==> src/rtl/rvx_block_copier_pkg.sv <==
// rvx_block_copier_pkg: shared bus constants, FSM states and address helper for the block copier.
package rvx_block_copier_pkg;
    localparam logic [3:0]  STROBE_WORD = 4'b1111;
    localparam logic [31:0] WORD_BYTES  = 32'd4;
    typedef enum logic [2:0] {
        IDLE,
        READ_REQ,
        READ_WAIT,
        WRITE_REQ,
        WRITE_WAIT,
        FINISH
    } state_e;
    function automatic logic [31:0] word_align(input logic [31:0] a);
        return {a[31:2], 2'b00};
    endfunction
endpackage

==> src/rtl/rvx_block_copier_if.sv <==
// rvx_block_copier_if: rvx request/response memory bus, initiator (master) and responder (slave) views.
interface rvx_block_copier_if;
    logic [31:0] rw_address;
    logic [31:0] read_data;
    logic        read_request;
    logic        read_response;
    logic [31:0] write_data;
    logic [3:0]  write_strobe;
    logic        write_request;
    logic        write_response;
    modport master (
        output rw_address, read_request, write_data, write_strobe, write_request,
        input  read_data, read_response, write_response
    );
    modport slave (
        input  rw_address, read_request, write_data, write_strobe, write_request,
        output read_data, read_response, write_response
    );
endinterface

==> src/rtl/rvx_block_copier_timeout.sv <==
// rvx_timeout_counter: counts wait cycles; expired is high in the cycle the count would reach the limit.
module rvx_timeout_counter #(
    parameter int TIMEOUT_CYCLES = 255
) (
    input  logic clk_i,
    input  logic rst_i,
    input  logic clear_i,
    input  logic enable_i,
    output logic expired_o
);
    localparam int W = $clog2(TIMEOUT_CYCLES + 1);
    logic [W-1:0] cnt_q;
    always_ff @(posedge clk_i) begin
        if (rst_i || clear_i) cnt_q <= '0;
        else if (enable_i) cnt_q <= cnt_q + W'(1);
    end
    assign expired_o = enable_i && (cnt_q == W'(TIMEOUT_CYCLES - 1));
endmodule

==> src/rtl/rvx_block_copier.sv <==
// rvx_block_copier: single-outstanding-word DMA copier on the rvx bus with abort and response timeout.
module rvx_block_copier
    import rvx_block_copier_pkg::*;
#(
    parameter int COUNT_WIDTH    = 16,
    parameter int TIMEOUT_CYCLES = 255
) (
    input  logic                   clk_i,
    input  logic                   rst_i,
    input  logic                   start_i,
    input  logic                   abort_i,
    input  logic [31:0]            src_address_i,
    input  logic [31:0]            dst_address_i,
    input  logic [COUNT_WIDTH-1:0] word_count_i,
    output logic                   busy_o,
    output logic                   done_o,
    output logic                   error_o,
    rvx_block_copier_if.master     bus
);
    state_e state_q, state_d;
    logic [31:0] src_q, src_d, dst_q, dst_d, addr_q, addr_d, wdata_q, wdata_d;
    logic [COUNT_WIDTH-1:0] rem_q, rem_d;
    logic [3:0] strobe_q, strobe_d;
    logic rd_req_q, rd_req_d, wr_req_q, wr_req_d, busy_q, busy_d, done_q, done_d, err_q, err_d;
    logic expired;
    rvx_timeout_counter #(.TIMEOUT_CYCLES(TIMEOUT_CYCLES)) u_timeout (
        .clk_i     (clk_i),
        .rst_i     (rst_i),
        .clear_i   (state_q == READ_REQ || state_q == WRITE_REQ),
        .enable_i  (state_q == READ_WAIT || state_q == WRITE_WAIT),
        .expired_o (expired)
    );
    always_comb begin
        state_d = state_q;
        src_d   = src_q;
        dst_d   = dst_q;
        rem_d   = rem_q;
        wdata_d = wdata_q;
        err_d   = err_q;
        if (abort_i && state_q != IDLE) state_d = IDLE;
        else begin
            unique case (state_q)
                IDLE: if (start_i && !abort_i) begin
                    src_d   = word_align(src_address_i);
                    dst_d   = word_align(dst_address_i);
                    rem_d   = word_count_i;
                    err_d   = 1'b0;
                    state_d = (word_count_i == '0) ? FINISH : READ_REQ;
                end
                READ_REQ:  state_d = READ_WAIT;
                READ_WAIT: if (bus.read_response) begin
                    wdata_d = bus.read_data;
                    state_d = WRITE_REQ;
                end else if (expired) begin
                    err_d   = 1'b1;
                    state_d = FINISH;
                end
                WRITE_REQ:  state_d = WRITE_WAIT;
                WRITE_WAIT: if (bus.write_response) begin
                    src_d   = src_q + WORD_BYTES;
                    dst_d   = dst_q + WORD_BYTES;
                    rem_d   = rem_q - COUNT_WIDTH'(1);
                    state_d = (rem_q == COUNT_WIDTH'(1)) ? FINISH : READ_REQ;
                end else if (expired) begin
                    err_d   = 1'b1;
                    state_d = FINISH;
                end
                default: state_d = IDLE;
            endcase
        end
        // outputs are decoded from the next state so every port comes straight from a flop
        rd_req_d = state_d == READ_REQ;
        wr_req_d = state_d == WRITE_REQ;
        strobe_d = (state_d == WRITE_REQ || state_d == WRITE_WAIT) ? STROBE_WORD : 4'b0000;
        done_d   = state_d == FINISH;
        busy_d   = state_d != IDLE;
        addr_d   = (state_d == READ_REQ || state_d == READ_WAIT) ? src_d :
                   (state_d == WRITE_REQ || state_d == WRITE_WAIT) ? dst_d : addr_q;
    end
    always_ff @(posedge clk_i) begin
        if (rst_i) begin
            state_q  <= IDLE;
            src_q    <= '0;
            dst_q    <= '0;
            rem_q    <= '0;
            addr_q   <= '0;
            wdata_q  <= '0;
            strobe_q <= '0;
            rd_req_q <= 1'b0;
            wr_req_q <= 1'b0;
            busy_q   <= 1'b0;
            done_q   <= 1'b0;
            err_q    <= 1'b0;
        end else begin
            state_q  <= state_d;
            src_q    <= src_d;
            dst_q    <= dst_d;
            rem_q    <= rem_d;
            addr_q   <= addr_d;
            wdata_q  <= wdata_d;
            strobe_q <= strobe_d;
            rd_req_q <= rd_req_d;
            wr_req_q <= wr_req_d;
            busy_q   <= busy_d;
            done_q   <= done_d;
            err_q    <= err_d;
        end
    end
    assign busy_o            = busy_q;
    assign done_o            = done_q;
    assign error_o           = err_q;
    assign bus.rw_address    = addr_q;
    assign bus.read_request  = rd_req_q;
    assign bus.write_request = wr_req_q;
    assign bus.write_data    = wdata_q;
    assign bus.write_strobe  = strobe_q;
endmodule

==> src/flat_wrapper.sv <==
// flat-port wrapper written by rule: the top's interface ports become plain ports
module rvx_block_copier_flat import rvx_block_copier_pkg::*;
#(
    parameter int COUNT_WIDTH    = 16,
    parameter int TIMEOUT_CYCLES = 255
)
  (clk_i, rst_i, start_i, abort_i, src_address_i, dst_address_i, word_count_i, busy_o, done_o, error_o, bus_rw_address, bus_read_request, bus_write_data, bus_write_strobe, bus_write_request, bus_read_data, bus_read_response, bus_write_response);
  rvx_block_copier_if bus_i ();
  input  logic clk_i;
  input  logic rst_i;
  input  logic start_i;
  input  logic abort_i;
  input  logic [31:0] src_address_i;
  input  logic [31:0] dst_address_i;
  input  logic [COUNT_WIDTH-1:0] word_count_i;
  output logic busy_o;
  output logic done_o;
  output logic error_o;
  output wire logic [$bits(bus_i.rw_address)-1:0] bus_rw_address;
  output wire logic [$bits(bus_i.read_request)-1:0] bus_read_request;
  output wire logic [$bits(bus_i.write_data)-1:0] bus_write_data;
  output wire logic [$bits(bus_i.write_strobe)-1:0] bus_write_strobe;
  output wire logic [$bits(bus_i.write_request)-1:0] bus_write_request;
  input wire logic [$bits(bus_i.read_data)-1:0] bus_read_data;
  input wire logic [$bits(bus_i.read_response)-1:0] bus_read_response;
  input wire logic [$bits(bus_i.write_response)-1:0] bus_write_response;
  assign bus_rw_address = bus_i.rw_address;
  assign bus_read_request = bus_i.read_request;
  assign bus_write_data = bus_i.write_data;
  assign bus_write_strobe = bus_i.write_strobe;
  assign bus_write_request = bus_i.write_request;
  assign bus_i.read_data = bus_read_data;
  assign bus_i.read_response = bus_read_response;
  assign bus_i.write_response = bus_write_response;
  rvx_block_copier #(.COUNT_WIDTH(COUNT_WIDTH), .TIMEOUT_CYCLES(TIMEOUT_CYCLES)) u_core (.clk_i(clk_i), .rst_i(rst_i), .start_i(start_i), .abort_i(abort_i), .src_address_i(src_address_i), .dst_address_i(dst_address_i), .word_count_i(word_count_i), .busy_o(busy_o), .done_o(done_o), .error_o(error_o), .bus(bus_i));
endmodule
==> config.mk <==
export PLATFORM = ihp-sg13g2
export DESIGN_NAME = rvx_block_copier_flat
export DESIGN_NICKNAME = d
export VERILOG_FILES = /design/src/rtl/rvx_block_copier_pkg.sv /design/src/rtl/rvx_block_copier_if.sv /design/src/rtl/rvx_block_copier_timeout.sv /design/src/rtl/rvx_block_copier.sv /design/src/flat_wrapper.sv
export SDC_FILE = /design/constraint.sdc
export NUM_CORES = 1
export LEC_CHECK = 0
export BUFFER_PORTS_ARGS = -buffer_cell sg13g2_buf_2
export CORE_MARGIN = 20
export CORE_UTILIZATION = 40
export DETAILED_ROUTE_END_ITERATION = 8
export GPL_ROUTABILITY_DRIVEN = 0
export HOLD_SLACK_MARGIN = 0.05
export PLACE_DENSITY = 0.7
export SLEW_MARGIN = 20
export SYNTH_ARGS = -nofsm -noshare
export SYNTH_HDL_FRONTEND = slang
export SYNTH_SLANG_ARGS = --single-unit
==> constraint.sdc <==
create_clock -name clk_i -period 2 [get_ports clk_i]
set_input_delay 0.2 -clock clk_i [delete_from_list [all_inputs] [get_ports clk_i]]
set_output_delay 0.2 -clock clk_i [all_outputs]
set_load 0.01 [all_outputs]
======== Word-level counts from Yosys, hierarchy flattened ========
Cells that the tools add are included.
storage, ports and cells
  word-level logic and storage cells ...... 79
  bits in registers ....................... 164
cells by class
  equality and inequality tests ........... 15
  add/sub/neg operators ................... 4
  multiplexer cells ....................... 27
  bitwise gates (word level) .............. 1
  reduce and logical (&&, ||, !) cells .... 19
operators with widths
  kind                                                                   count
  32-bit two-way mux                                                     8
  32-bit case mux with 2 select lines                                    2
  32-bit by 3-bit adder with 32-bit output (second input constant)       2
  16-bit two-way mux                                                     2
  16-bit case mux with 2 select lines                                    1
  3-bit two-way mux                                                      7
  16-bit by 1-bit == test with 1-bit output (second input constant)      1
  16-bit zero test                                                       1
  16-bit by 1-bit subtractor with 16-bit output (second input constant)  1
  3-bit case mux with 5 select lines                                     1
  3-bit by 2-bit == test with 1-bit output (second input constant)       4
  3-bit == test (second input constant)                                  3
  3-bit nonzero test                                                     3
  8-bit by 1-bit adder with 8-bit output (second input constant)         1
  8-bit == test (second input constant)                                  1
  3-bit by 1-bit == test with 1-bit output (second input constant)       2
  2-bit inequality test (second input constant)                          3
  1-bit logical OR                                                       5
  5-bit AND reduction                                                    1
  1-bit two-way mux                                                      4
  4-bit two-way mux                                                      1
  4-bit AND reduction                                                    1
  2-bit nonzero test                                                     2
  1-bit logical AND                                                      3
  other kinds (6)                                                        6

======== Longest topological paths before layout ========
Gate-level depths: netlist (run 1).
  depth in word-level cells ............... 11
  mapped depth ............................ 11
  mapped depth without buffers ............ 7

======== Cells and area by module ========
Synthesis (run 1) repeated with hierarchy kept, for this count alone.
unflattened totals
  cells, all modules ...................... 1,194
  area, all modules ....................... 17,689.2 sq um
modules (own cells, without submodules)
  module               sequential area each (sq um)  instances  area an instance (sq um)  cells each
  rvx_block_copier     7,495.3                       1          16,947.1                  1,150
  rvx_timeout_counter  391.9                         1          742.1                     44

======== Least setup slack after synthesis (run 1) ========
OpenSTA, ideal clock, no wires.
  kind .................................... register to register
  start ................................... reg u_core.state_q[1]
  end ..................................... reg u_core.addr_q[21], in the netlist u_core.bus.rw_address[21]
  data required time ...................... 1.884 ns
  arrival ................................. 1.357 ns
  cell stages (with the launch flop) ...... 11
  setup slack ............................. 0.528 ns
  path through ............................ dfrbpq_1 -> buf_16 -> or2_2 -> nor2_2 -> buf_4 -> nand4_1 -> and4_1 -> a21oi_2 -> buf_2 -> and4_2 -> or3_1
on the way
  cells in the longest elaborated chain, start to end .. 10
ends and longest elaborated chain
  item                                                                       RTL line                                        source
  start, declared                                                            rvx_block_copier.sv:20                          state_e state_q, state_d;
  start signal, assigned                                                     rvx_block_copier.sv:95                          state_q <= state_d;
  3-bit by 2-bit == test with 1-bit output or 3-bit == test (tied branches)  rvx_block_copier.sv:30, rvx_block_copier.sv:42
  1-bit logical OR                                                           rvx_block_copier.sv:30                          .enable_i (state_q == READ_WAIT || state_q == WRITE_WAIT),
  1-bit logical AND                                                          rvx_block_copier_timeout.sv:17                  assign expired_o = enable_i && (cnt_q == W'(TIMEOUT_CYCLES - 1));
  3-bit two-way mux                                                          rvx_block_copier.sv:54, rvx_block_copier.sv:64
  3-bit two-way mux (on tied branches)                                       rvx_block_copier.sv:59, rvx_block_copier.sv:51
  3-bit case mux with 5 select lines                                         rvx_block_copier.sv:42                          unique case (state_q)
  3-bit two-way mux                                                          rvx_block_copier.sv:40                          if (abort_i && state_q != IDLE) state_d = IDLE;
  3-bit by 1-bit == test with 1-bit output (tied with other cells)           rvx_block_copier.sv:77                          addr_d = (state_d == READ_REQ || state_d == READ_WAIT) ? src_d :
  1-bit logical OR (on tied branches)                                        rvx_block_copier.sv:77, rvx_block_copier.sv:78
  32-bit two-way mux or 2-bit nonzero test (tied branches)                   -
  end signal, assigned                                                       rvx_block_copier.sv:99                          addr_q <= addr_d;
  end, declared                                                              rvx_block_copier.sv:21                          logic [31:0] src_q, src_d, dst_q, dst_d, addr_q, addr_d, wdata_q, wdata_d;
Parallel ways exist; a longest one is shown, timed or not. The select of a mux whose other input is x is not followed.
A chain may end at the register's enable or synchronous reset.

======== Final worst setup path (run 1) ========
  start ................................... reg u_core.state_q[2]
  end ..................................... reg u_core.addr_q[1], in the netlist u_core.bus.rw_address[1]
Same word-level chain as after synthesis.

==> run metrics, run 1 <==
status=complete, but fails checks; failing checks=fanout limit; Synth Warn #=1; 1st-pass router iterations=5; Die Ht=roughly 250 um; Worst Max-Slew Pin Slew=0.409 ns; port buffer count=186; HPWL after detailed placement=around 36000 um; Fillers=approximately 2500; IO Count=191; Tapcell Cnt=0; DR WL/cell=about 29 um; leak pwr=approximately 1.4 uW; CP Max Fanout=8; post-route ant nets=0; dominant cells by area after synthesis=dfrbpq_1 (45%), a22oi_1 (6.3%), o21ai_1 (5.8%), nand2_1 (4.0%), nor2_1 (3.2%); ys flop type=dfrbpq_1; CTS root buf=buf_8; grt ovf=0; clock sink count=between 150 and 200; total wire length=between 40000 and 50000 um; CP Class=register to register; gr usage total=under 10%; Worst EP arrival=approximately 2.1 ns; Remaining DRCs=0; hold_ws=about 0.086 ns; Seq/Total Area, Yosys=45.0%; Hold/Removal Path Class=input port to register; share of post-route cells with drive strength above 1=about 17%; CP top delay family=compound AO/OA/AOI/OAI gates; Die ar.=between 60000 and 70000 um^2; reg2reg start=u_core.state_q[2]; worst r2r dst=u_core.bus.rw_address[1]; most common cell after layout, fill and taps aside=buf_2; CP max stage cell=buf_1; first-pass GRT wire length=between 60000 and 70000 um; detailed-route vias per instance=about 6.2; Critical Path Source Type=register; largest net degree at the start of global routing=17; final hold vios=0; Skew-Pair Late Insertion Delay=roughly 0.37 ns; post-synthesis cell count=1153; core area=roughly 43000 um^2; fmax=between 500 and 600 MHz; CP required=between 2 and 2.5 ns; final core occ=a little over half; unrepaired setup endpoints after global routing=false; Post-Syn Area per Cell=around 15 um^2; CTS max path bufs=3; Internal Pwr Total=about 7600 uW; critical path capture point type=register; Setup TNS=0 ns; WHS Endpoint=u_core.src_q[23]; slowest cell delay on critical path=0.27 ns; nets@finish=roughly 1700; Horiz. Die Dim=between 200 and 250 um; worst vdd ir=around 13 mV; Starting Density=41.1%; initial antenna violation count=0; max-slew violation count=0; total CTS buffers=49; Mapped Area=approximately 18000 um^2; total of max-cap violations=0; Worst Hold Launch=src_address_i[23]; most frequent cells in the layout=buf_2 (199), dfrbpq_1 (161), tiehi (161); Placement Rows=54; Buf+Inv Stages, Crit Path=2; CTS tree=built; R2R Setup Slk=0.12 ns; skew final=~0.0062 ns; Yosys reg bits=161; crit-path cells=buf_1 > and2_1 > a22oi_1 > nand2_1 > nor4_1 > a21o_1 > buf_1 > a22oi_1 > o21ai_1; Clock Power Share=between 30% and 40%; PwrDens=roughly 430 nW/um^2; routed vias=just under 10000; vias in the first global route=9971; switching power=a little under 2000 uW; Worst-path clk slew=approximately 0.030 ns; worst hold path depth=3; Final Setup Violations=0; DR iter-0 viols=slightly below 700; Slew headroom=roughly 84%; shortest period the worst path allows=1.88 ns; Reg power frac=about half; Synth-to-Final Area Change=27.4%; Distinct cells, synth=between 40 and 50; antenna fix cells=0; cell taking the most area after synthesis=dfrbpq_1; post-synth top area share=between 40% and 50%; switching portion of total power=between 20% and 30%; Combinational Power Share=between 10% and 20%; H-tree depth=5; pins over their fanout limit=1; fin crit share=a little over nine tenths; Worst Reg-to-Reg Cells=9
[cells in the mapped netlist (10+ instances only)]
| cell type | number |
|---|---|
| mux2_1 | 20 |
| nand2_1 | 97 |
| buf_1 | 72 |
| a221oi_1 | 21 |
| nand3_1 | 54 |
| inv_1 | 72 |
| buf_2 | 25 |
| buf_4 | 13 |
| nor2_1 | 78 |
| nand4_1 | 45 |
| or2_1 | 10 |
| a21o_1 | 25 |
| o21ai_1 | 113 |
| nor2b_1 | 17 |
| nor3_1 | 18 |
| a22oi_1 | 101 |
| and2_1 | 42 |
| dfrbpq_1 | 161 |
| a21oi_1 | 43 |
| and3_1 | 14 |
| and4_1 | 14 |
| nor4_1 | 26 |
[repair_timing]
item / in CTS / in global routing
hold endpoints to repair: 35 / 0
endpoints found under the setup margin: 0 / 24
hold buffers: 35 / 0
gates resized for setup: 0 / 1
setup buffers: 0 / 2
[state kept, by name (all words and copies together), names as in the netlist, 3 cells and up]
signal and count:
u_core.bus.rw_address 32, u_core.bus.write_data 32, u_core.dst_q 32, u_core.rem_q 16
u_core.src_q 32, u_core.state_q 3, u_core.u_timeout.cnt_q 8
[cells by family after synthesis]
family	Yosys count	share of synthesized area [%]
other	1	0.0414
multiplexers	20	2.07
AO/OA/AOI/OAI	304	18.0
buffers and inverters	194	9.36
AND/OR/NAND/NOR	460	24.5
flip-flops	161	45.0
XOR/XNOR	13	1.08
[power groups by stage]
stage / Sequential (uW) / Combinational, uW / Clock [uW]
final: 4840 / 1250 / 3460
after floorplan: 4850 / 755 / 0
after global routing: 4860 / 1380 / 3650
after global placement: 4870 / 1170 / 0
after detailed placement: 4880 / 1180 / 0
after CTS: 4840 / 1230 / 3500
[layer usage]
layer	GRT usage, %	wire length [um]
Metal2	23.2	22400
Metal4	0.726	2520
Metal5	0	92
Metal3	15.8	21000
[stage by stage]
step | cells | worst slack, ns | instance area, um^2 | power, uW
3_3_place_gp | 1511 | 0.0785 | 20200 | 6030
2_1_floorplan | 1313 | 0.528 | 18700 | 5610
5_1_grt | 1598 | 0.00473 | 22300 | 9890
4_1_cts | 1596 | 0.00916 | 22300 | 9570
6_report | 1598 | 0.120 | 22300 | 9550
3_5_place_dp | 1511 | 0.0289 | 20200 | 6060
[worst reg2reg max path: stages (launching register included)]
cell      delay [ns]
dfrbpq_1        0.25
buf_1           0.16
and2_1          0.11
a22oi_1         0.14
nand2_1         0.13
nor4_1          0.23
a21o_1          0.23
buf_1           0.27
a22oi_1         0.11
o21ai_1         0.10
[how the worst max path moves through the flow]
stage	from	endpoint	slack, ns	cells after the start
finish	u_core.state_q[2]	u_core.bus.rw_address[1]	0.12	9
global route	u_core.state_q[2]	u_core.bus.rw_address[29]	0.005	10
CTS	u_core.rem_q[5]	u_core.bus.rw_address[20]	0.009	8
detailed placement	u_core.rem_q[5]	u_core.bus.rw_address[20]	0.03	8
global placement	u_core.rem_q[5]	u_core.bus.rw_address[26]	0.08	8
floorplan	u_core.state_q[1]	u_core.bus.rw_address[21]	0.53	10
[layout make-up]
class / instances / area [um^2] / area share (%)
Clock buffer: 49 / 1500 / 6.73
Clock inverter: 1 / 5.44 / 0.0244
Inverter: 73 / 399 / 1.79
Multi-Input combinational cell: 797 / 8000 / 35.8
Sequential cell: 161 / 7890 / 35.3
Tie cell: 161 / 1170 / 5.23
Timing Repair Buffer: 356 / 3370 / 15.1
(Power assumes the default switching activity.)
==> inputs of run 2 (changes only) <==
Settings changed: SYNTH_HIERARCHICAL set to 1.
==> run metrics, run 2 <==
Mapped Area=17700 um^2 (+0.92%); fmax=504 MHz (-5.3%); design area=23000 um^2 (+2.8%); Placement Rows=54 (unchanged); IO Count=191 (unchanged); Die ar.=62700 um^2 (+0.77%); switching power=1740 uW (-12%); DR iter-0 viols=736 (+7.0%); share of post-route cells with drive strength above 1=17.4% (+0.16 points); core area=42800 um^2 (+0.46%); worst r2r dst=u_core/bus.rw_address[4]; critical path capture point type=register; Worst Max-Slew Pin Slew=0.417 ns (+0.00845 ns); post-synthesis cell count=1194 (+3.6%); Tapcell Cnt=0 (unchanged); Internal Pwr Total=7350 uW (-3.0%); nets@finish=1793 (+4.4%); Yosys reg bits=161 (unchanged); Post-Syn Area per Cell=14.8 um^2 (-2.5%); Combinational Power Share=10.4% (-2.7 points); cell taking the most area after synthesis=dfrbpq_1; largest net degree at the start of global routing=17 (unchanged); max-slew violation count=0 (unchanged); most frequent cells in the layout=buf_2 (201), tiehi (161), dfrbpq_1 (159); R2R Setup Slk=0.01 ns (-0.11 ns); Hold/Removal Path Class=input port to register; Total Power=9100 uW (-4.8%); shortest period the worst path allows=1.99 ns (+0.106 ns); Slew headroom=83.4% (-0.34 points); CP Max Fanout=5 (-3); DR WL/cell=28.7 um (about the same); CTS max path bufs=3 (unchanged); 1st-pass router iterations=6 (+1); switching portion of total power=19.2% (-1.5 points); port buffer count=186 (unchanged); H-tree depth=5 (unchanged); Setup TNS=0 ns (unchanged); Setup Slack @ Placement=-0.00396 ns (-0.0328 ns); Horiz. Die Dim=250 um (+0.39%); PwrDens=396 nW/um^2 (-7.4%); pins over their fanout limit=1 (unchanged); fin crit share=99.3% (+5.3 points); final worst setup slack=0.0145 ns (-0.106 ns); Distinct cells, synth=38 (-9.5%); routed vias=10198 (+3.3%); failing checks=fanout limit; most common cell after layout, fill and taps aside=buf_2; Worst Reg-to-Reg Cells=14 (+5); CTS tree=built; Post-DP Area=20600 um^2 (+1.9%); Skew-Pair Late Insertion Delay=0.38 ns (about the same); Reg power frac=51.1% (+0.4 points); clock sink count=161 (unchanged); HPWL after detailed placement=37900 um (+5.0%); skew final=0.0126 ns (+0.00641 ns); reg2reg start=u_core/state_q[2]; Clock Power Share=38.5% (+2.3 points); first-pass GRT wire length=71500 um (+2.8%); worst vdd ir=7.87 mV (-40%); ys flop type=dfrbpq_1; WHS Endpoint=u_core/src_q[14]; CP Class=register to register; Remaining DRCs=0 (unchanged); Seq/Total Area, Yosys=44.6% (-0.41 points); leak pwr=1.36 uW (-2.0%); Final Setup Violations=0 (unchanged); total of max-cap violations=0 (unchanged); antenna fix cells=0 (unchanged); Fillers=2480 (+0.65%); CTS root buf=buf_8; initial antenna violation count=0 (unchanged); worst hold path depth=3 (unchanged); grt ovf=0 (unchanged); gr usage total=10.0% (+0.28 points); total CTS buffers=49 (unchanged); vias in the first global route=10161 (+1.9%); Worst Hold Launch=src_address_i[14]; Synth-to-Final Area Change=29.8%; post-route ant nets=0 (unchanged); final hold vios=0 (unchanged); Synth Warn #=5 (+4); CP required=2.26 ns (+0.02 ns); Critical Path Source Type=register; unrepaired setup endpoints after global routing=true; top cells by count, synth=dfrbpq_1 (161), nand2_1 (124), o21ai_1 (101); detailed-route vias per instance=6.09 (-1.4%); Die Ht=250 um (+0.39%); most common cell in the netlist=dfrbpq_1; Starting Density=41.3% (+0.19 points); post-synth top area share=44.6% (-0.41 points); total wire length=48100 um (+4.8%); Worst-path clk slew=0.03 ns (about the same); status=complete, but fails checks; Worst EP arrival=2.24 ns (+0.13 ns); dominant cells by area after synthesis=dfrbpq_1 (45%), o21ai_1 (5.2%), nand2_1 (5.1%), a22oi_1 (4.9%), nand3_1 (3.7%)
## run 2: cell types whose count changed after synthesis, moves of 7 or more
cell      delta
nor4_1       -7
nor2_1       +7
nand4_1     -12
o21ai_1     -12
nand2_1     +27
and2_1       +9
nand3_1     +19
a22oi_1     -21
or4_1        -7
inv_1        -9
a21oi_1     +22
nor3_1       +9
nand2b_1    +20
## run 2: worst max-delay path, stage by stage (launching register included)
cell and delay, ns:
dfrbpq_2 0.19, xor2_1 0.13, and2_2 0.13, nand4_1 0.15, nor3_2 0.17, nand2b_1 0.10
a21oi_1 0.10, a221oi_1 0.12, or4_1 0.25, buf_1 0.08, buf_1 0.06, buf_1 0.09
and2_1 0.09, or3_1 0.15, nand3_1 0.04
## run 2: metrics by stage
step,hold WS [ns],cells,utilization (%)
after CTS,0.0668,1657,53.0
after floorplan,0.254,1353,-
after global placement,0.263,1571,48.1
after global routing,0.0745,1675,53.6
final,0.0814,1675,53.6
after detailed placement,0.266,1571,48.1
## run 2: per-layer routing
| layer | vias up | wire length, um | GRT usage [%] |
|---|---|---|---|
| Metal1 | 5136 | - | - |
| Metal2 | 4703 | 23100 | 23.5 |
| Metal3 | 351 | 22900 | 17.0 |
| Metal4 | 8 | 2130 | 0.154 |
| Metal5 | - | 43 | 0 |
## run 2: worst max path at each step
stage,end,slack (ns),from
2_1_floorplan,u_core/bus.rw_address[24],-0.02,u_core/state_q[1]
3_3_place_gp,u_core/bus.rw_address[20],0.07,u_core/state_q[2]
3_5_place_dp,u_core/bus.rw_address[23],-0.004,u_core/state_q[2]
4_1_cts,u_core/bus.rw_address[0],0.004,u_core/state_q[1]
5_1_grt,u_core/bus.rw_address[16],-0.09,u_core/state_q[2]
6_report,u_core/bus.rw_address[4],0.01,u_core/state_q[2]
## run 2: cell families (layout without fill, tap and decap cells)
logic type             after synthesis  in the layout  synth area share (%)
buffers and inverters              179            501                  8.26
AO/OA/AOI/OAI                      293            293                  17.1
XOR/XNOR                            12             12                 0.985
other                                2            161                0.0821
flip-flops                         161            161                  44.6
AND/OR/NAND/NOR                    530            530                  27.3
multiplexers                        17             17                  1.74
## run 2: power groups by stage
| stage | clock [uW] | combinational (uW) | sequential [uW] |
|---|---|---|---|
| after detailed placement | 0 | 823 | 4690 |
| after floorplan | 0 | 508 | 4660 |
| after CTS | 3540 | 869 | 4650 |
| after global routing | 3700 | 1030 | 4660 |
| after global placement | 0 | 813 | 4680 |
| final | 3500 | 944 | 4650 |
## run 2: what timing repair did
item | 4_1_cts | 5_1_grt
endpoints found under the setup margin | 6 | 67
hold buffers | 34 | 0
gates resized for setup | 0 | 26
gates cloned | 0 | 0
pin swaps | 1 | 15
hold endpoints to repair | 34 | 0
setup buffers | 1 | 19
## run 2: layout make-up
class	count	area, um^2	area share, %
clock buffers	50	1510	6.58
clock inverters	1	5.44	0.0237
inverters	65	368	1.60
multi-input cells	852	8350	36.4
flip-flops and latches	161	7890	34.4
tie cells	161	1170	5.09
repair buffers	385	3670	16.0
==> inputs of run 3 (changes only) <==
Settings changed: ABC_AREA set to 1, SLEW_MARGIN 20 to not set.
==> run metrics, run 3 <==
final core occ=55.1% (+1.5 points); most frequent cells in the layout=buf_2 (211), nand2_1 (164), tiehi (161); CP Max Fanout=3 (-2); worst hold path depth=3 (unchanged); Hold/Removal Path Class=input port to register; first-pass GRT wire length=66400 um (-7.2%); ys flop type=dfrbpq_1; Crit path top cell by count=buf_1; top cells by count, synth=nand2_1 (173), dfrbpq_1 (161), inv_1 (161); total wire length=44000 um (-8.6%); Slew headroom=89.5% (+6.1 points); CP Class=register to register; Synth Warn #=5 (unchanged); skew final=0.00715 ns (-0.00549 ns); grt ovf=0 (unchanged); fmax=511 MHz (+1.5%); clock sink count=161 (unchanged); design area=22600 um^2 (-1.6%); worst r2r dst=u_core/done_o; 1st-pass router iterations=4 (-2); CTS tree=built; pins over their fanout limit=1 (unchanged); HPWL after detailed placement=33600 um (-11%); Setup TNS=0 ns (unchanged); DR WL/cell=25.4 um (-12%); IO Count=191 (unchanged); Tapcell Cnt=0 (unchanged); WHS Endpoint=u_core/src_q[4]; Total Power=9100 uW (about the same); Synth-to-Final Area Change=34.5%; H-tree depth=5 (unchanged); Worst-path clk slew=0.03 ns (about the same); PwrDens=403 nW/um^2 (+1.7%); vias in the first global route=9783 (-3.7%); Skew-Pair Late Insertion Delay=0.37 ns (about the same); gr usage total=9.45% (-0.56 points); Post-DP Area=20000 um^2 (-2.9%); Worst Reg-to-Reg Cells=21 (+7); Worst EP arrival=2.20 ns (-0.04 ns); total of max-cap violations=0 (unchanged); post-synth top area share=47.0% (+2.4 points); Placement Rows=53 (-1.9%); post-route ant nets=0 (unchanged); leak pwr=1.28 uW (-5.9%); post-synthesis cell count=1199 (+0.42%); status=complete, but fails checks; Buf+Inv Stages, Crit Path=10 (+7); initial antenna violation count=0 (unchanged); shortest period the worst path allows=1.96 ns (-0.0293 ns); nets@finish=1852 (+3.3%); Seq/Total Area, Yosys=47.0% (+2.4 points); CTS root buf=buf_8; Starting Density=41.0% (-0.33 points); routed vias=9798 (-3.9%); Worst Max-Slew Pin Slew=0.263 ns (-0.154 ns); failing checks=fanout limit; worst vdd ir=9.26 mV (+18%); port buffer count=186 (unchanged); CTS max path bufs=3 (unchanged); Horiz. Die Dim=245 um (-2.2%); Die Ht=245 um (-2.2%); Critical Path Source Type=register; critical path capture point type=register; Die ar.=60000 um^2 (-4.3%); Final Setup Violations=0 (unchanged); R2R Setup Slk=0.04 ns (+0.03 ns); total CTS buffers=49 (unchanged); reg2reg start=u_core/state_q[1]; crit-path cells=nor2_2 > nand2_2 > o21ai_1 > nand2_2 > nor4_2 > nor2_2 > nand2b_1 > nand3_1 > inv_1 > nor2_2 > nand2_1 > buf_1 > buf_1 > buf_1 > buf_1 > buf_1 > buf_1 > buf_1 > buf_1 > buf_1 > nor2_2; Mapped Area=16800 um^2 (-5.1%); largest net degree at the start of global routing=17 (unchanged); detailed-route vias per instance=5.65 (-7.1%); Worst Hold Launch=src_address_i[4]; Remaining DRCs=0 (unchanged); DR iter-0 viols=583 (-21%); CP required=2.24 ns (-0.02 ns); unrepaired setup endpoints after global routing=true; most common cell after layout, fill and taps aside=buf_2; Distinct cells, synth=34 (-11%); cell taking the most area after synthesis=dfrbpq_1; CP max stage cell=dfrbpq_2; Post-Syn Area per Cell=14.0 um^2 (-5.5%); core area=41000 um^2 (-4.3%); antenna fix cells=0 (unchanged); Yosys reg bits=161 (unchanged); most common cell in the netlist=nand2_1; final hold vios=0 (unchanged); fin crit share=97.8% (-1.5 points); CP top delay family=simple AND/OR/NAND/NOR gates; share of post-route cells with drive strength above 1=18.8% (+1.4 points); dominant cells by area after synthesis=dfrbpq_1 (47%), nand2_1 (7.5%), o21ai_1 (6.5%), a21oi_1 (5.5%), inv_1 (5.2%); max-slew violation count=0 (unchanged); slowest cell delay on critical path=0.20 ns (-0.05 ns)
run 3: power breakdown:
group / internal, uW / total [uW] / switching [uW]
sequential: 4580 / 4660 / 80.6
combinational: 398 / 971 / 573
clock: 2370 / 3460 / 1090
total: 7350 / 9100 / 1750
run 3: timing repair:
action,in CTS,in global routing
pin swaps,1,31
setup endpoints to repair,22,74
hold buffers,34,0
resized for setup,6,55
hold endpoints to repair,34,0
setup buffers,1,37
run 3: stage by stage:
stage / hold WS (ns) / worst slack, ns / instances
final: 0.0656 / 0.0438 / 1733
after global routing: 0.0556 / -0.104 / 1733
after CTS: 0.0553 / 0.0000893 / 1697
after detailed placement: 0.274 / -0.0878 / 1612
after global placement: 0.269 / 0.00808 / 1612
after floorplan: 0.257 / 0.0357 / 1358
run 3: worst reg2reg max path, stage by stage, from the launching register on:
cell      delay, ns
dfrbpq_2       0.20
nor2_2         0.09
nand2_2        0.09
o21ai_1        0.08
nand2_2        0.09
nor4_2         0.16
nor2_2         0.08
nand2b_1       0.10
nand3_1        0.06
inv_1          0.05
nor2_2         0.06
nand2_1        0.07
buf_1          0.08
buf_1          0.07
buf_1          0.08
buf_1          0.07
buf_1          0.07
buf_1          0.07
buf_1          0.06
buf_1          0.06
buf_1          0.07
nor2_2         0.07
run 3: cell type report:
type	instances	area (um^2)
multi-input combinational	801	7360
inverter	163	905
clock buffer	49	1500
clock inverter	1	5.44
fill	2285	18400
tie	161	1170
sequential	161	7900
timing repair buffer	397	3750
run 3: worst max-delay path by stage:
| stage | slack [ns] | from | to | cells after the start |
|---|---|---|---|---|
| final | 0.04 | u_core/state_q[1] | u_core/done_o | 21 |
| after global routing | -0.10 | u_core/state_q[1] | u_core/done_o | 21 |
| after CTS | 0.00009 | u_core/state_q[0] | u_core/bus.rw_address[3] | 18 |
| after detailed placement | -0.09 | u_core/state_q[0] | u_core/bus.write_data[29] | 16 |
| after global placement | 0.008 | u_core/state_q[0] | u_core/bus.write_data[30] | 16 |
| after floorplan | 0.04 | u_core/state_q[0] | u_core/bus.rw_address[0] | 19 |
run 3: logic make-up after synthesis:
kind of cell	Yosys count	synth area share (%)
AOI/OAI and AO/OA	339	20.1
xor gates and xnor gates	4	0.346
buffers and inverters	235	9.76
DFF	161	47.0
other	2	0.0865
and+or+nand+nor	458	22.7
run 3: layer usage:
layer	part of all wire [%]	wire length, um	vias to the layer above	global-route usage (%)
Metal1	-	-	5053	-
Metal2	52	22700	4406	23.4
Metal3	44	19400	339	15.0
Metal4	4.4	1920	0	0.369
Metal5	0	0	-	0
